===== src/rtl/clause_queue.sv =====
// First-word-fall-through queue of clauses between the clause arbiter and the downstream engine.
// Flags derive from registered occupancy only; pushes that find no room are dropped and latched.
module clause_queue #(
    parameter int unsigned CLAUSE_WIDTH    = 4,
    parameter int unsigned ELEMENT_BIT_CNT = 11,
    parameter int unsigned DEPTH           = 8
) (
    input  logic                                    clock,
    input  logic                                    reset,
    input  logic                                    push_in,
    input  logic [CLAUSE_WIDTH*ELEMENT_BIT_CNT-1:0] clause_in,
    input  logic                                    pop_in,
    input  logic                                    flush_in,
    output logic [CLAUSE_WIDTH*ELEMENT_BIT_CNT-1:0] clause_out,
    output logic                                    valid_out,
    output logic                                    full_out,
    output logic                                    empty_out,
    output logic [$clog2(DEPTH):0]                  count_out,
    output logic                                    overflow_out
);

    localparam int unsigned DW = CLAUSE_WIDTH * ELEMENT_BIT_CNT;
    localparam int unsigned AW = $clog2(DEPTH);
    localparam int unsigned CW = AW + 1;

    logic [DW-1:0] mem_q [DEPTH];
    logic [AW-1:0] wr_ptr_q, wr_ptr_d;
    logic [AW-1:0] rd_ptr_q, rd_ptr_d;
    logic [CW-1:0] count_q, count_d;
    logic          overflow_q, overflow_d;

    logic full, empty;
    logic pop_acc, push_acc, push_drop;

    assign full  = (count_q == CW'(DEPTH));
    assign empty = (count_q == '0);

    // Flush discards both requests; a pop on a full queue frees the slot for a same-edge push.
    assign pop_acc   = pop_in && !empty && !flush_in;
    assign push_acc  = push_in && !flush_in && (!full || pop_acc);
    assign push_drop = push_in && !flush_in && full && !pop_acc;

    always_comb begin
        wr_ptr_d   = wr_ptr_q;
        rd_ptr_d   = rd_ptr_q;
        count_d    = count_q;
        overflow_d = overflow_q;
        if (flush_in) begin
            wr_ptr_d   = '0;
            rd_ptr_d   = '0;
            count_d    = '0;
            overflow_d = 1'b0;
        end else begin
            if (push_acc) wr_ptr_d = wr_ptr_q + AW'(1);
            if (pop_acc)  rd_ptr_d = rd_ptr_q + AW'(1);
            unique case ({push_acc, pop_acc})
                2'b10:   count_d = count_q + CW'(1);
                2'b01:   count_d = count_q - CW'(1);
                default: count_d = count_q;
            endcase
            if (push_drop) overflow_d = 1'b1;
        end
    end

    always_ff @(posedge clock or negedge reset) begin
        if (!reset) begin
            wr_ptr_q   <= '0;
            rd_ptr_q   <= '0;
            count_q    <= '0;
            overflow_q <= 1'b0;
        end else begin
            wr_ptr_q   <= wr_ptr_d;
            rd_ptr_q   <= rd_ptr_d;
            count_q    <= count_d;
            overflow_q <= overflow_d;
        end
    end

    // Storage is not reset: its contents are never visible while the queue is empty.
    always_ff @(posedge clock) begin
        if (push_acc) mem_q[wr_ptr_q] <= clause_in;
    end

    always_comb begin
        clause_out   = empty ? '0 : mem_q[rd_ptr_q];
        valid_out    = !empty;
        full_out     = full;
        empty_out    = empty;
        count_out    = count_q;
        overflow_out = overflow_q;
    end

endmodule


===== config.mk =====
export PLATFORM = asap7
export DESIGN_NAME = clause_queue
export DESIGN_NICKNAME = d
export VERILOG_FILES = /design/src/rtl/clause_queue.sv
export SDC_FILE = /design/constraint.sdc
export NUM_CORES = 1
export LEC_CHECK = 0
export BUFFER_PORTS_ARGS = -buffer_cell BUFx2_ASAP7_75t_R
export CORE_MARGIN = 2.5
export CORE_UTILIZATION = 66
export CORNER = WC
export CTS_CLUSTER_DIAMETER = 8
export CTS_CLUSTER_SIZE = 28
export DETAILED_ROUTE_END_ITERATION = 8
export PLACE_DENSITY_LB_ADDON = 0.25
export SETUP_SLACK_MARGIN = 2.0
export SYNTH_ARGS = -nofsm -noshare
export SYNTH_HDL_FRONTEND = slang
export SYNTH_SLANG_ARGS = --single-unit
export TNS_END_PERCENT = 1

===== constraint.sdc =====
# times in ps, capacitances in fF
create_clock -name clock -period 955 [get_ports clock]
set_input_delay 238.75 -clock clock [delete_from_list [all_inputs] [get_ports clock]]
set_output_delay 238.75 -clock clock [all_outputs]
set_load 5 [all_outputs]

===== asap7_excerpts/config.mk =====
# Excerpt of asap7/config.mk
# The design's config.mk overrides what is set with ?=.
export DONT_USE_CELLS          = *x1p*_ASAP7* *xp*_ASAP7*
export DONT_USE_CELLS          += SDF* ICG*
export IO_PLACER_H             ?= M4
export IO_PLACER_V             ?= M5
export MIN_ROUTING_LAYER       ?= M2
export MIN_CLK_ROUTING_LAYER   ?= M4
export MAX_ROUTING_LAYER       ?= M7

===== asap7_excerpts/tech.lef =====
# Excerpt of asap7/lef/asap7_tech_1x_201209.lef
LAYER M1
  TYPE ROUTING ;
  DIRECTION VERTICAL ;
  PITCH 0.036 ;
  WIDTH 0.018 ;
END M1
LAYER M2
  TYPE ROUTING ;
  DIRECTION HORIZONTAL ;
  WIDTH 0.018 ;
  PITCH 0.045 0.036 ;
END M2
LAYER M3
  TYPE ROUTING ;
  DIRECTION VERTICAL ;
  PITCH 0.036 ;
  WIDTH 0.018 ;
END M3
LAYER M4
  TYPE ROUTING ;
  DIRECTION HORIZONTAL ;
  PITCH 0.048 ;
  WIDTH 0.024 ;
END M4
LAYER M5
  TYPE ROUTING ;
  DIRECTION VERTICAL ;
  PITCH 0.048 ;
  WIDTH 0.024 ;
END M5
LAYER M6
  TYPE ROUTING ;
  DIRECTION HORIZONTAL ;
  PITCH 0.064 ;
  WIDTH 0.032 ;
END M6
LAYER M7
  TYPE ROUTING ;
  DIRECTION VERTICAL ;
  PITCH 0.064 ;
  WIDTH 0.032 ;
  TYPE ROUTING ;
  DIRECTION VERTICAL ;
END M7
# Excerpt of asap7/lef/asap7sc7p5t_28_R_1x_220121a.lef
SITE asap7sc7p5t
  CLASS CORE ;
  SIZE 0.054 BY 0.270 ;
END asap7sc7p5t

===== asap7_excerpts/setRC.tcl =====
# Excerpt of asap7/setRC.tcl
# kohm/um and fF/um, for estimates until the routed wires are extracted.
set_layer_rc -layer M2 -resistance 4.62311E-02 -capacitance 1.84542E-01
set_layer_rc -layer M3 -resistance 3.63251E-02 -capacitance 1.53955E-01
set_layer_rc -layer M4 -resistance 2.03083E-02 -capacitance 1.89434E-01
set_layer_rc -layer M5 -resistance 1.93005E-02 -capacitance 1.71593E-01
set_layer_rc -layer M6 -resistance 1.18619E-02 -capacitance 1.76146E-01
set_layer_rc -layer M7 -resistance 1.25311E-02 -capacitance 1.47030E-01
set_wire_rc -signal -resistance 3.23151E-02 -capacitance 1.73323E-01
set_wire_rc -clock -resistance 5.13971E-02 -capacitance 1.44549E-01

===== asap7_excerpts/cells.lib =====
/* Parts of the Liberty data used for synthesis and timing (excerpt, values as in the source).
   Cells: for some kinds of gate, the type with the most instances after synthesis of run 1. It also
   covers part of the worst setup path after layout of run 1. Some of that path's arcs have their
   delay table, in full. Further tables are examples, with their first few index points only. All
   files have the units and conditions of the first. Other cells, attributes and tables are omitted.
   */
/* asap7/lib/NLDM/asap7sc7p5t_OA_RVT_SS_nldm_211120.lib.gz */
library (asap7sc7p5t_OA_RVT_SS_nldm_211120) {
  delay_model : table_lookup;
  capacitive_load_unit (1,ff);
  leakage_power_unit : "1pW";
  time_unit : "1ps";
  voltage_unit : "1V";
  input_threshold_pct_fall : 50;
  input_threshold_pct_rise : 50;
  nom_temperature : 100;
  nom_voltage : 0.63;
  output_threshold_pct_fall : 50;
  output_threshold_pct_rise : 50;
  slew_lower_threshold_pct_fall : 10;
  slew_lower_threshold_pct_rise : 10;
  slew_upper_threshold_pct_fall : 90;
  slew_upper_threshold_pct_rise : 90;
  operating_conditions (PVT_0P63V_100C) {
    process : 1;
    temperature : 100;
    voltage : 0.63;
  }
  cell (OA21x2_ASAP7_75t_R) {
    area : 0.10206;
    leakage_power () {
      value : 2495.68;
    }
    pin (Y) {
      direction : output;
      function : "(A1 * B) + (A2 * B)";
    }
    pin (A1) {
      direction : input;
      capacitance : 0.513005;
    }
    pin (A2) {
      direction : input;
      capacitance : 0.542924;
    }
    pin (B) {
      direction : input;
      capacitance : 0.531608;
    }
  }
}
/* asap7/lib/NLDM/asap7sc7p5t_SEQ_RVT_SS_nldm_220123.lib */
library (asap7sc7p5t_SEQ_RVT_SS_nldm_220123) {
  lu_table_template (delay_template_7x7) {
    variable_1 : input_net_transition;
    variable_2 : total_output_net_capacitance;
  }
  power_lut_template (passive_power_template_7x1) {
    variable_1 : input_transition_time;
  }
  cell (DFFASRHQNx1_ASAP7_75t_R) {
    area : 0.37908;
    pin (QN) {
      direction : output;
      function : "IQN";
      timing () {
        related_pin : "CLK";
        timing_sense : non_unate;
        timing_type : rising_edge;
        cell_fall (delay_template_7x7) {
          index_1 ("5, 10, 20, 40, 80, 160, 320");
          index_2 ("0.72, 1.44, 2.88, 5.76, 11.52, 23.04, 46.08");
          values ( \
            "80.3453, 89.6984, 103.894, 124.444, 157.11, 215.258, 327.35", \
            "82.1774, 91.5516, 105.75, 126.286, 158.988, 217.08, 329.112", \
            "85.879, 95.2297, 109.433, 129.978, 162.66, 220.817, 332.963", \
            "92.7843, 102.134, 116.347, 136.878, 169.595, 227.733, 339.94", \
            "103.8, 113.186, 127.4, 147.952, 180.674, 238.76, 350.848", \
            "119.48, 128.851, 143.06, 163.615, 196.357, 254.443, 366.515", \
            "141.763, 151.05, 165.217, 185.76, 218.484, 276.574, 388.898" \
          );
        }
      }
    }
    pin (CLK) {
      direction : input;
      capacitance : 0.433982;
    }
    pin (D) {
      direction : input;
      capacitance : 0.527811;
    }
    pin (RESETN) {
      direction : input;
      capacitance : 0.704025;
    }
    pin (SETN) {
      direction : input;
      capacitance : 1.02641;
    }
    ff (IQN,IQNN) {
      clear : "!SETN";
      clocked_on : "CLK";
      next_state : "!D";
      preset : "!RESETN";
    }
  }
  cell (DFFHQNx1_ASAP7_75t_R) {
    area : 0.2916;
    leakage_power () {
      value : 3148.24;
    }
    pin (QN) {
      direction : output;
      function : "IQN";
    }
    pin (CLK) {
      direction : input;
      capacitance : 0.446638;
      internal_power () {
        when : "(!D * !QN)";
        fall_power (passive_power_template_7x1) {
          index_1 ("5, 10, 20");
          values ( \
            "0.451302, 0.449199, 0.445102" \
          );
        }
      }
    }
    pin (D) {
      direction : input;
      capacitance : 0.524726;
    }
    ff (IQN,IQNN) {
      clocked_on : "CLK";
      next_state : "!D";
    }
  }
}
/* asap7/lib/NLDM/asap7sc7p5t_SIMPLE_RVT_SS_nldm_211120.lib.gz */
library (asap7sc7p5t_SIMPLE_RVT_SS_nldm_211120) {
  lu_table_template (delay_template_7x7_x1) {
    variable_1 : input_net_transition;
    variable_2 : total_output_net_capacitance;
  }
  power_lut_template (power_template_7x7_x1) {
    variable_1 : input_transition_time;
    variable_2 : total_output_net_capacitance;
  }
  cell (AND4x1_ASAP7_75t_R) {
    area : 0.10206;
    pin (Y) {
      direction : output;
      function : "(A * B * C * D)";
      timing () {
        related_pin : "D";
        timing_sense : positive_unate;
        timing_type : combinational;
        cell_fall (delay_template_7x7_x1) {
          index_1 ("5, 10, 20, 40, 80, 160, 320");
          index_2 ("0.72, 1.44, 2.88, 5.76, 11.52, 23.04, 46.08");
          values ( \
            "23.3904, 27.5344, 34.9901, 49.211, 77.254, 133.066, 244.441", \
            "25.2459, 29.3739, 36.844, 51.0866, 79.1274, 134.941, 246.315", \
            "28.7944, 32.9311, 40.3888, 54.6318, 82.6788, 138.495, 249.872", \
            "35.5116, 39.6802, 47.1452, 61.3978, 89.4364, 145.263, 256.644", \
            "45.2377, 49.5984, 57.2879, 71.5916, 99.6665, 155.479, 266.88", \
            "57.7134, 62.3793, 70.3645, 84.8519, 112.932, 168.819, 280.219", \
            "73.0949, 78.3828, 86.8674, 101.579, 129.785, 185.885, 297.339" \
          );
        }
      }
    }
    pin (A) {
      direction : input;
      capacitance : 0.553061;
    }
    pin (B) {
      direction : input;
      capacitance : 0.510941;
    }
    pin (C) {
      direction : input;
      capacitance : 0.507309;
    }
    pin (D) {
      direction : input;
      capacitance : 0.526481;
    }
  }
  cell (NAND2x1_ASAP7_75t_R) {
    area : 0.08748;
    leakage_power () {
      value : 1019.9;
    }
    pin (Y) {
      direction : output;
      function : "(!A) + (!B)";
      internal_power () {
        related_pin : "B";
        rise_power (power_template_7x7_x1) {
          index_1 ("5, 10");
          index_2 ("0.72, 1.44");
          values ( \
            "0.154834, 0.159677", \
            "0.148475, 0.154539" \
          );
        }
      }
    }
    pin (A) {
      direction : input;
      capacitance : 0.924899;
    }
    pin (B) {
      direction : input;
      capacitance : 0.924444;
    }
  }
}

# Cells and area after synthesis of run 1, for the excerpt's cell types
# synth_cells_by_type
cell_type	n	area_um2
NAND2x1	399	34.905
DFFHQNx1	352	102.643
OA21x2	222	22.657
DFFASRHQNx1	11	4.170
AND4x1	3	0.306
other types (27)	974	82.406
total	1961	247.087

# Slew, load and delay along the final worst setup path of run 1
# Extracted parasitics: loads include the wires, and delays are computed at the effective capacitance, not at the whole load.
# layout_launch
path_type	register to output
launch_clk_at_ps	148.0
# layout_path_arcs
cell_type	arc	edges	wire_delay_in_ps	input_slew_ps	fanout	output_load_fF	arc_delay_ps	out_arrival_ps
DFFASRHQNx1	CLK -> QN	rise -> fall	0.0	38.0	7	6.91	142.5	290.5
AND4x1	D -> Y	fall -> fall	0.3	100.3	5	4.06	66.4	357.2
INVx2	A -> Y	fall -> rise	0.3	48.8	29	26.50	98.9	456.4
BUFx5	A -> Y	rise -> rise	6.7	209.4	17	15.00	94.8	557.9
AND3x1	A -> Y	rise -> rise	6.6	62.4	1	0.82	48.0	612.5
BUFx2	A -> Y	rise -> rise	0.1	22.3	1	5.44	44.0	656.7
# layout_capture
arrival_ps	657.7
required_time_ps	716.2
setup_slack_ps	58.6

==> impl_metrics.env, run 1 <==
export IMPL_numCtsBuffers=23
export IMPL_wl_per_cell_um=2.228
export IMPL_placeableCoreArea_um2=364.4
export IMPL_dr_pass1_iters=4
export IMPL_ordered_list_of_cells_on_the_worst_path="AND4x1 -> INVx2 -> BUFx5 -> AND3x1 -> BUFx2"
export IMPL_placed_cells_incl_taps=2083
export IMPL_pin_count_of_the_biggest_net_entering_global_routing=97
export IMPL_critical_path_peak_fanout=29
export IMPL_antenna_violating_nets_post_route=0
export IMPL_fmax_mhz=1116
export IMPL_drv_slew=0
export IMPL_worst_path_max_delay_cell="DFFASRHQNx1"
export IMPL_final_critical_path_setup_slack_ps=58.59
export IMPL_root_buffer="BUFx4"
export IMPL_crit_path_end_kind="output port"
export IMPL_global_route_wire_length_before_repair_mm=7.440
export IMPL_syn_mean_instance_area_um2=0.1260
export IMPL_timing_final_crit_share_pct=93.86
export IMPL_finalHoldViolations=0
export IMPL_io_pins=101
export IMPL_slowest_stage_delay_on_critical_path_ps=143
export IMPL_critical_path_reg2reg_startpoint="count_out[1]"
export IMPL_netlist_area_leader_share_pct=41.54
export IMPL_post_cts_repair_setup_buffers=0
export IMPL_place_ws_ps=222.9
export IMPL_final_core_util_pct=70.77
export IMPL_synth_yosys_warnings=1
export IMPL_drt_vias_per_instance=7.686
export IMPL_worstSetupStartpointType="flip-flop"
export IMPL_tritoncts="done"
export IMPL_worstSetupEndpoint="clause_out[25]"
export IMPL_cts_hold_buffers=0
export IMPL_cts_max_path_buffers=3
export IMPL_critPathLaunch="count_out[1]"
export IMPL_timing_rr_end="mem_q[2][27]"
export IMPL_m4_wirelength_um=498
export IMPL_seqCellArea_um2=106.8
export IMPL_tightest_slew_ps=273.9
export IMPL_layout_drive_gt1_share_pct=32.22
export IMPL_clk_pin_slew_worst_paths_ps=38
export IMPL_max_slew_margin_vs_limit_pct=14.41
export IMPL_finalClockSkew_ps=12.60
export IMPL_outcome="finished, final reports clean"
export IMPL_fin_crit_ps=896.4
export IMPL_distinct_cell_type_count_after_synthesis=32
export IMPL_cp_required_ps=716
export IMPL_route_final_wire_length_mm=4.729
export IMPL_filler_cell_count=1865
export IMPL_critical_path_class="flip-flop to output port"
export IMPL_cell_area_after_technology_mapping_um2=247.1
export IMPL_routedLengthm2_mm=1.766
export IMPL_layout_commonest_cell="NAND2x1"
export IMPL_synth_seq_area_share_pct=43.23
export IMPL_num_vias=16320
export IMPL_ff2ff_path_depth=6
export IMPL_power_density_nw_per_um2=4409
export IMPL_setup_repair_after_global_routing_missed_its_margin="no"
export IMPL_maximum_vdd_ir_drop_v=0.001410
export IMPL_layout_area_overhead_vs_synth_pct=4.355
export IMPL_drt_drc_violations_left=0
export IMPL_dpl_instance_area_um2=248.9
export IMPL_totalPowerFinal_mw=1.137
export IMPL_tritoncts_num_sinks=363
export IMPL_synth_ff_latch_count=363
export IMPL_count_of_buffers_from_port_buffering=100
export IMPL_grtUsageTotal_pct=9.334
export IMPL_initial_utilization_pct=67.82
export IMPL_core_rowCount=70
export IMPL_nets=2018
export IMPL_finalNonFillerCells=2123
export IMPL_floorplan_die_height_um=24.35
export IMPL_synth_top_cells_by_area="DFFHQNx1, NAND2x1, OA21x2, OA211x2, AO21x1"
export IMPL_m3_length_mm=2.328
export IMPL_sum_of_overflow_across_all_layers_after_global_routing=0
export IMPL_first_iter_violations=304
export IMPL_synth_cells=1961
export IMPL_multi_input_comb_area_um2=118.5
export IMPL_hold_slack_ps=87.49
export IMPL_dpl_hpwl_mm=2.753
export IMPL_global_placer_s_final_weighted_congestion=0.5352
export IMPL_critical_path_arrival_ps=658
export IMPL_worst_r2r_setup_slack_ps=317
export IMPL_total_leakage_power_nw=3020
export IMPL_design_area_um2=257.8
export IMPL_hold_path_class="primary input to asynchronous set/reset pin"
export IMPL_synthDominantAreaCellType="DFFHQNx1"
export IMPL_tns_ps=0
export IMPL_layout_cells_most_common_list="NAND2x1, DFFHQNx1, OA21x2, INVx1, OA211x2"
export IMPL_clk_latency_ps=148
export IMPL_width_of_the_die_um=24.35
export IMPL_first_global_vias=14570
export IMPL_die_ar_um2=592.8
export IMPL_cts_resized=0
export IMPL_timing_final_setup_violations=0
export IMPL_htree_num_levels=1
export IMPL_maxCapViolations=0
export IMPL_antennaDiodeCount=0
[routing by layer]
layer | vias to the layer above | share of wire, % | GRT usage, %
M1 | 6439 | - | -
M2 | 8917 | 37 | 21.84
M3 | 856 | 49 | 19.39
M4 | 106 | 11 | 2.108
M5 | 0 | 2.9 | 1.772
M6 | 0 | 0 | 0
M7 | - | 0 | 0
[cell usage after synthesis]
| library cell | n |
|---|---|
| XOR2x2 | 1 |
| FAx1 | 1 |
| OAI21x1 | 4 |
| INVx2 | 1 |
| AND3x2 | 1 |
| AO22x1 | 1 |
| BUFx2 | 108 |
| OR4x1 | 7 |
| AO211x2 | 1 |
| BUFx4f | 3 |
| AND4x1 | 3 |
| AO21x2 | 9 |
| AND3x1 | 53 |
| OR2x2 | 3 |
| AOI21x1 | 1 |
| INVx1 | 189 |
| NAND2x1 | 399 |
| TIEHIx1 | 1 |
| OA21x2 | 222 |
| AND2x2 | 47 |
| OR3x1 | 97 |
| DFFASRHQNx1 | 11 |
| AO21x1 | 127 |
| OA211x2 | 177 |
| BUFx3 | 32 |
| BUFx6f | 15 |
| XNOR2x2 | 2 |
| DFFHQNx1 | 352 |
| INVx5 | 1 |
| NOR2x1 | 90 |
| NAND3x1 | 1 |
| INVx3 | 1 |
[worst max-delay path, delay by kind of cell (launching register included)]
family / cells / cell delay, ps
buffers and inverters: 3 / 238
DFF: 1 / 143
and+or+nand+nor: 2 / 114
[report_power, final]
part / leakage [nW] / internal (mW) / switching (mW)
Combinational: 1740 / 0.208 / 0.201
Sequential: 1140 / 0.454 / 0.0470
Clock: 133 / 0.0870 / 0.136
[worst min path at each step]
stage,endpoint,slack [ps],cells past startpoint
6_report,count_out[0],87,1
2_1_floorplan,mem_q[5][0],95,2
4_1_cts,count_out[2],83,1
5_1_grt,count_out[2],77,1
3_3_place_gp,mem_q[7][33],97,2
3_5_place_dp,mem_q[5][1],97,2
[sequential cells by signal, summed over array words and instances (netlist names)]
signal and cells:
count_out 4, mem_q 352, overflow_out 1, rd_ptr_q 3, wr_ptr_q 3
[kinds of logic after synthesis]
group | after synthesis | share of synthesized area (%)
other cells | 1 | 0.01770
buf+inv | 350 | 8.786
compound gates | 542 | 22.78
fa+ha+maj | 1 | 0.08261
simple gates | 701 | 24.91
flops | 363 | 43.23
xor+xnor | 3 | 0.1947
[final cells by class]
type	instances	share of cell area (%)
multi-input cells	1247	45.97
clock buffers	25	1.725
well taps	140	1.583
clock inverters	15	1.753
flip-flops and latches	363	41.42
tie cells	11	0.1866
inverters	192	3.319
repair buffers	130	4.043
(Power assumes the default switching activity.)
==> inputs of run 2 (changes only) <==
--- a/constraint.sdc
+++ b/constraint.sdc
@@ -3,3 +3,3 @@
 set_input_delay 238.75 -clock clock [delete_from_list [all_inputs] [get_ports clock]]
 set_output_delay 238.75 -clock clock [all_outputs]
-set_load 5 [all_outputs]
+set_load 2 [all_outputs]
==> impl_metrics.env, run 2 (same netlist as run 1, synthesis figures left out) <==
export IMPL_placeableCoreArea_um2=364.4
export IMPL_root_buffer="BUFx4"
export IMPL_critical_path_class="flip-flop to output port"
export IMPL_floorplan_die_height_um=24.35
export IMPL_total_leakage_power_nw=3010
export IMPL_maximum_vdd_ir_drop_v=0.001488
export IMPL_maxCapViolations=0
export IMPL_global_placer_s_final_weighted_congestion=0.5338
export IMPL_worst_r2r_setup_slack_ps=331
export IMPL_slowest_stage_delay_on_critical_path_ps=143
export IMPL_drv_slew=0
export IMPL_fmax_mhz=1094
export IMPL_core_rowCount=70
export IMPL_dr_pass1_iters=4
export IMPL_numCtsBuffers=23
export IMPL_layout_commonest_cell="NAND2x1"
export IMPL_cts_hold_buffers=0
export IMPL_tns_ps=0
export IMPL_drt_drc_violations_left=0
export IMPL_dpl_hpwl_mm=2.708
export IMPL_critical_path_reg2reg_startpoint="count_out[1]"
export IMPL_place_ws_ps=202.0
export IMPL_drt_vias_per_instance=7.661
export IMPL_hold_path_class="primary input to asynchronous set/reset pin"
export IMPL_worstPathBufferInverterCount=3
export IMPL_cp_depth=5
export IMPL_largest_reg_flops=352
export IMPL_clk_latency_ps=152
export IMPL_die_ar_um2=592.8
export IMPL_ff2ff_path_depth=6
export IMPL_power_density_nw_per_um2=4278
export IMPL_wl_per_cell_um=2.154
export IMPL_count_of_buffers_from_port_buffering=100
export IMPL_max_slew_margin_vs_limit_pct=21.05
export IMPL_register_with_the_most_flip_flops="mem_q"
export IMPL_nets=2017
export IMPL_initial_utilization_pct=67.82
export IMPL_m4_wirelength_um=514
export IMPL_global_route_wire_length_before_repair_mm=7.288
export IMPL_critical_path_top_delay_family="buffers and inverters"
export IMPL_antennaDiodeCount=0
export IMPL_width_of_the_die_um=24.35
export IMPL_worstSetupStartpointType="flip-flop"
export IMPL_final_core_util_pct=70.48
export IMPL_finalHoldViolations=0
export IMPL_tritoncts="done"
export IMPL_num_vias=16260
export IMPL_maxUsedRoutingLayer="M5"
export IMPL_critical_path_arrival_ps=675
export IMPL_timing_final_crit_share_pct=95.70
export IMPL_routedLengthm2_mm=1.759
export IMPL_finalClockSkew_ps=16.61
export IMPL_route_final_wire_length_mm=4.572
export IMPL_cts_max_path_buffers=3
export IMPL_timing_rr_end="mem_q[3][26]"
export IMPL_timing_final_setup_violations=0
export IMPL_critical_path_peak_fanout=25
export IMPL_io_pins=101
export IMPL_cts_resized=0
export IMPL_m3_length_mm=2.194
export IMPL_outcome="finished, final reports clean"
export IMPL_htree_num_levels=1
export IMPL_tritoncts_num_sinks=363
export IMPL_cp_required_ps=716
export IMPL_sum_of_overflow_across_all_layers_after_global_routing=0
export IMPL_grtUsageTotal_pct=9.093
export IMPL_final_critical_path_setup_slack_ps=41.02
export IMPL_layout_cells_most_common_list="NAND2x1, DFFHQNx1, OA21x2, INVx1, OA211x2"
export IMPL_layout_area_overhead_vs_synth_pct=3.936
export IMPL_crit_path_end_kind="output port"
export IMPL_ordered_list_of_cells_on_the_worst_path="AND4x1 -> INVx2 -> BUFx3 -> AND3x1 -> BUFx2"
export IMPL_antenna_violating_nets_post_route=0
export IMPL_layout_drive_gt1_share_pct=32.22
export IMPL_post_cts_repair_setup_buffers=0
export IMPL_first_iter_violations=356
export IMPL_fin_crit_ps=914.0
export IMPL_pin_count_of_the_biggest_net_entering_global_routing=91
export IMPL_setup_repair_after_global_routing_missed_its_margin="no"
export IMPL_first_global_vias=14590
export IMPL_tightest_slew_ps=252.6
export IMPL_worst_path_max_delay_cell="DFFASRHQNx1"
export IMPL_clk_pin_slew_worst_paths_ps=40
==> run 2: cell type report <==
class | count | area [um2]
clock buffer | 27 | 4.680
clock inverter | 14 | 3.397
inverter | 192 | 8.558
multi-input combinational | 1247 | 118.5
fill | 1920 | 107.5
timing repair buffer | 129 | 10.28
tie | 11 | 0.4811
sequential | 363 | 106.8
tap | 140 | 4.082
==> run 2: worst max path at each step <==
stage	from	endpoint	slack (ps)
2_1_floorplan	rd_ptr_q[0]	clause_out[43]	337
3_3_place_gp	count_out[1]	clause_out[22]	199
3_5_place_dp	count_out[1]	clause_out[22]	202
4_1_cts	count_out[1]	clause_out[22]	32
5_1_grt	count_out[1]	clause_out[22]	6
6_report	count_out[1]	clause_out[13]	41
==> run 2: through the flow <==
stage / hold slack [ps] / instance area, um2 / power (mW) / instances
6_report: 81.65 / 256.8 / 1.099 / 2123
5_1_grt: 71.19 / 256.8 / 1.135 / 2123
4_1_cts: 80.31 / 256.8 / 1.102 / 2123
3_5_place_dp: 96.92 / 248.7 / 0.8953 / 2082
3_3_place_gp: 97.30 / 248.7 / 0.8909 / 2082
2_1_floorplan: 95.39 / 247.5 / 0.8309 / 1971
==> run 2: routing by layer <==
layer  vias to the layer above  GRT usage (%)
M1                        6438              -
M2                        8861          21.94
M3                         870          18.52
M4                          95          2.193
M5                           0          1.336
M6                           0              0
M7                           -              0
==> run 2: where the power goes <==
group          switching (mW)  internal (mW)
clock                   0.131         0.0871
sequential             0.0481          0.455
combinational           0.168          0.207
total                   0.347          0.749
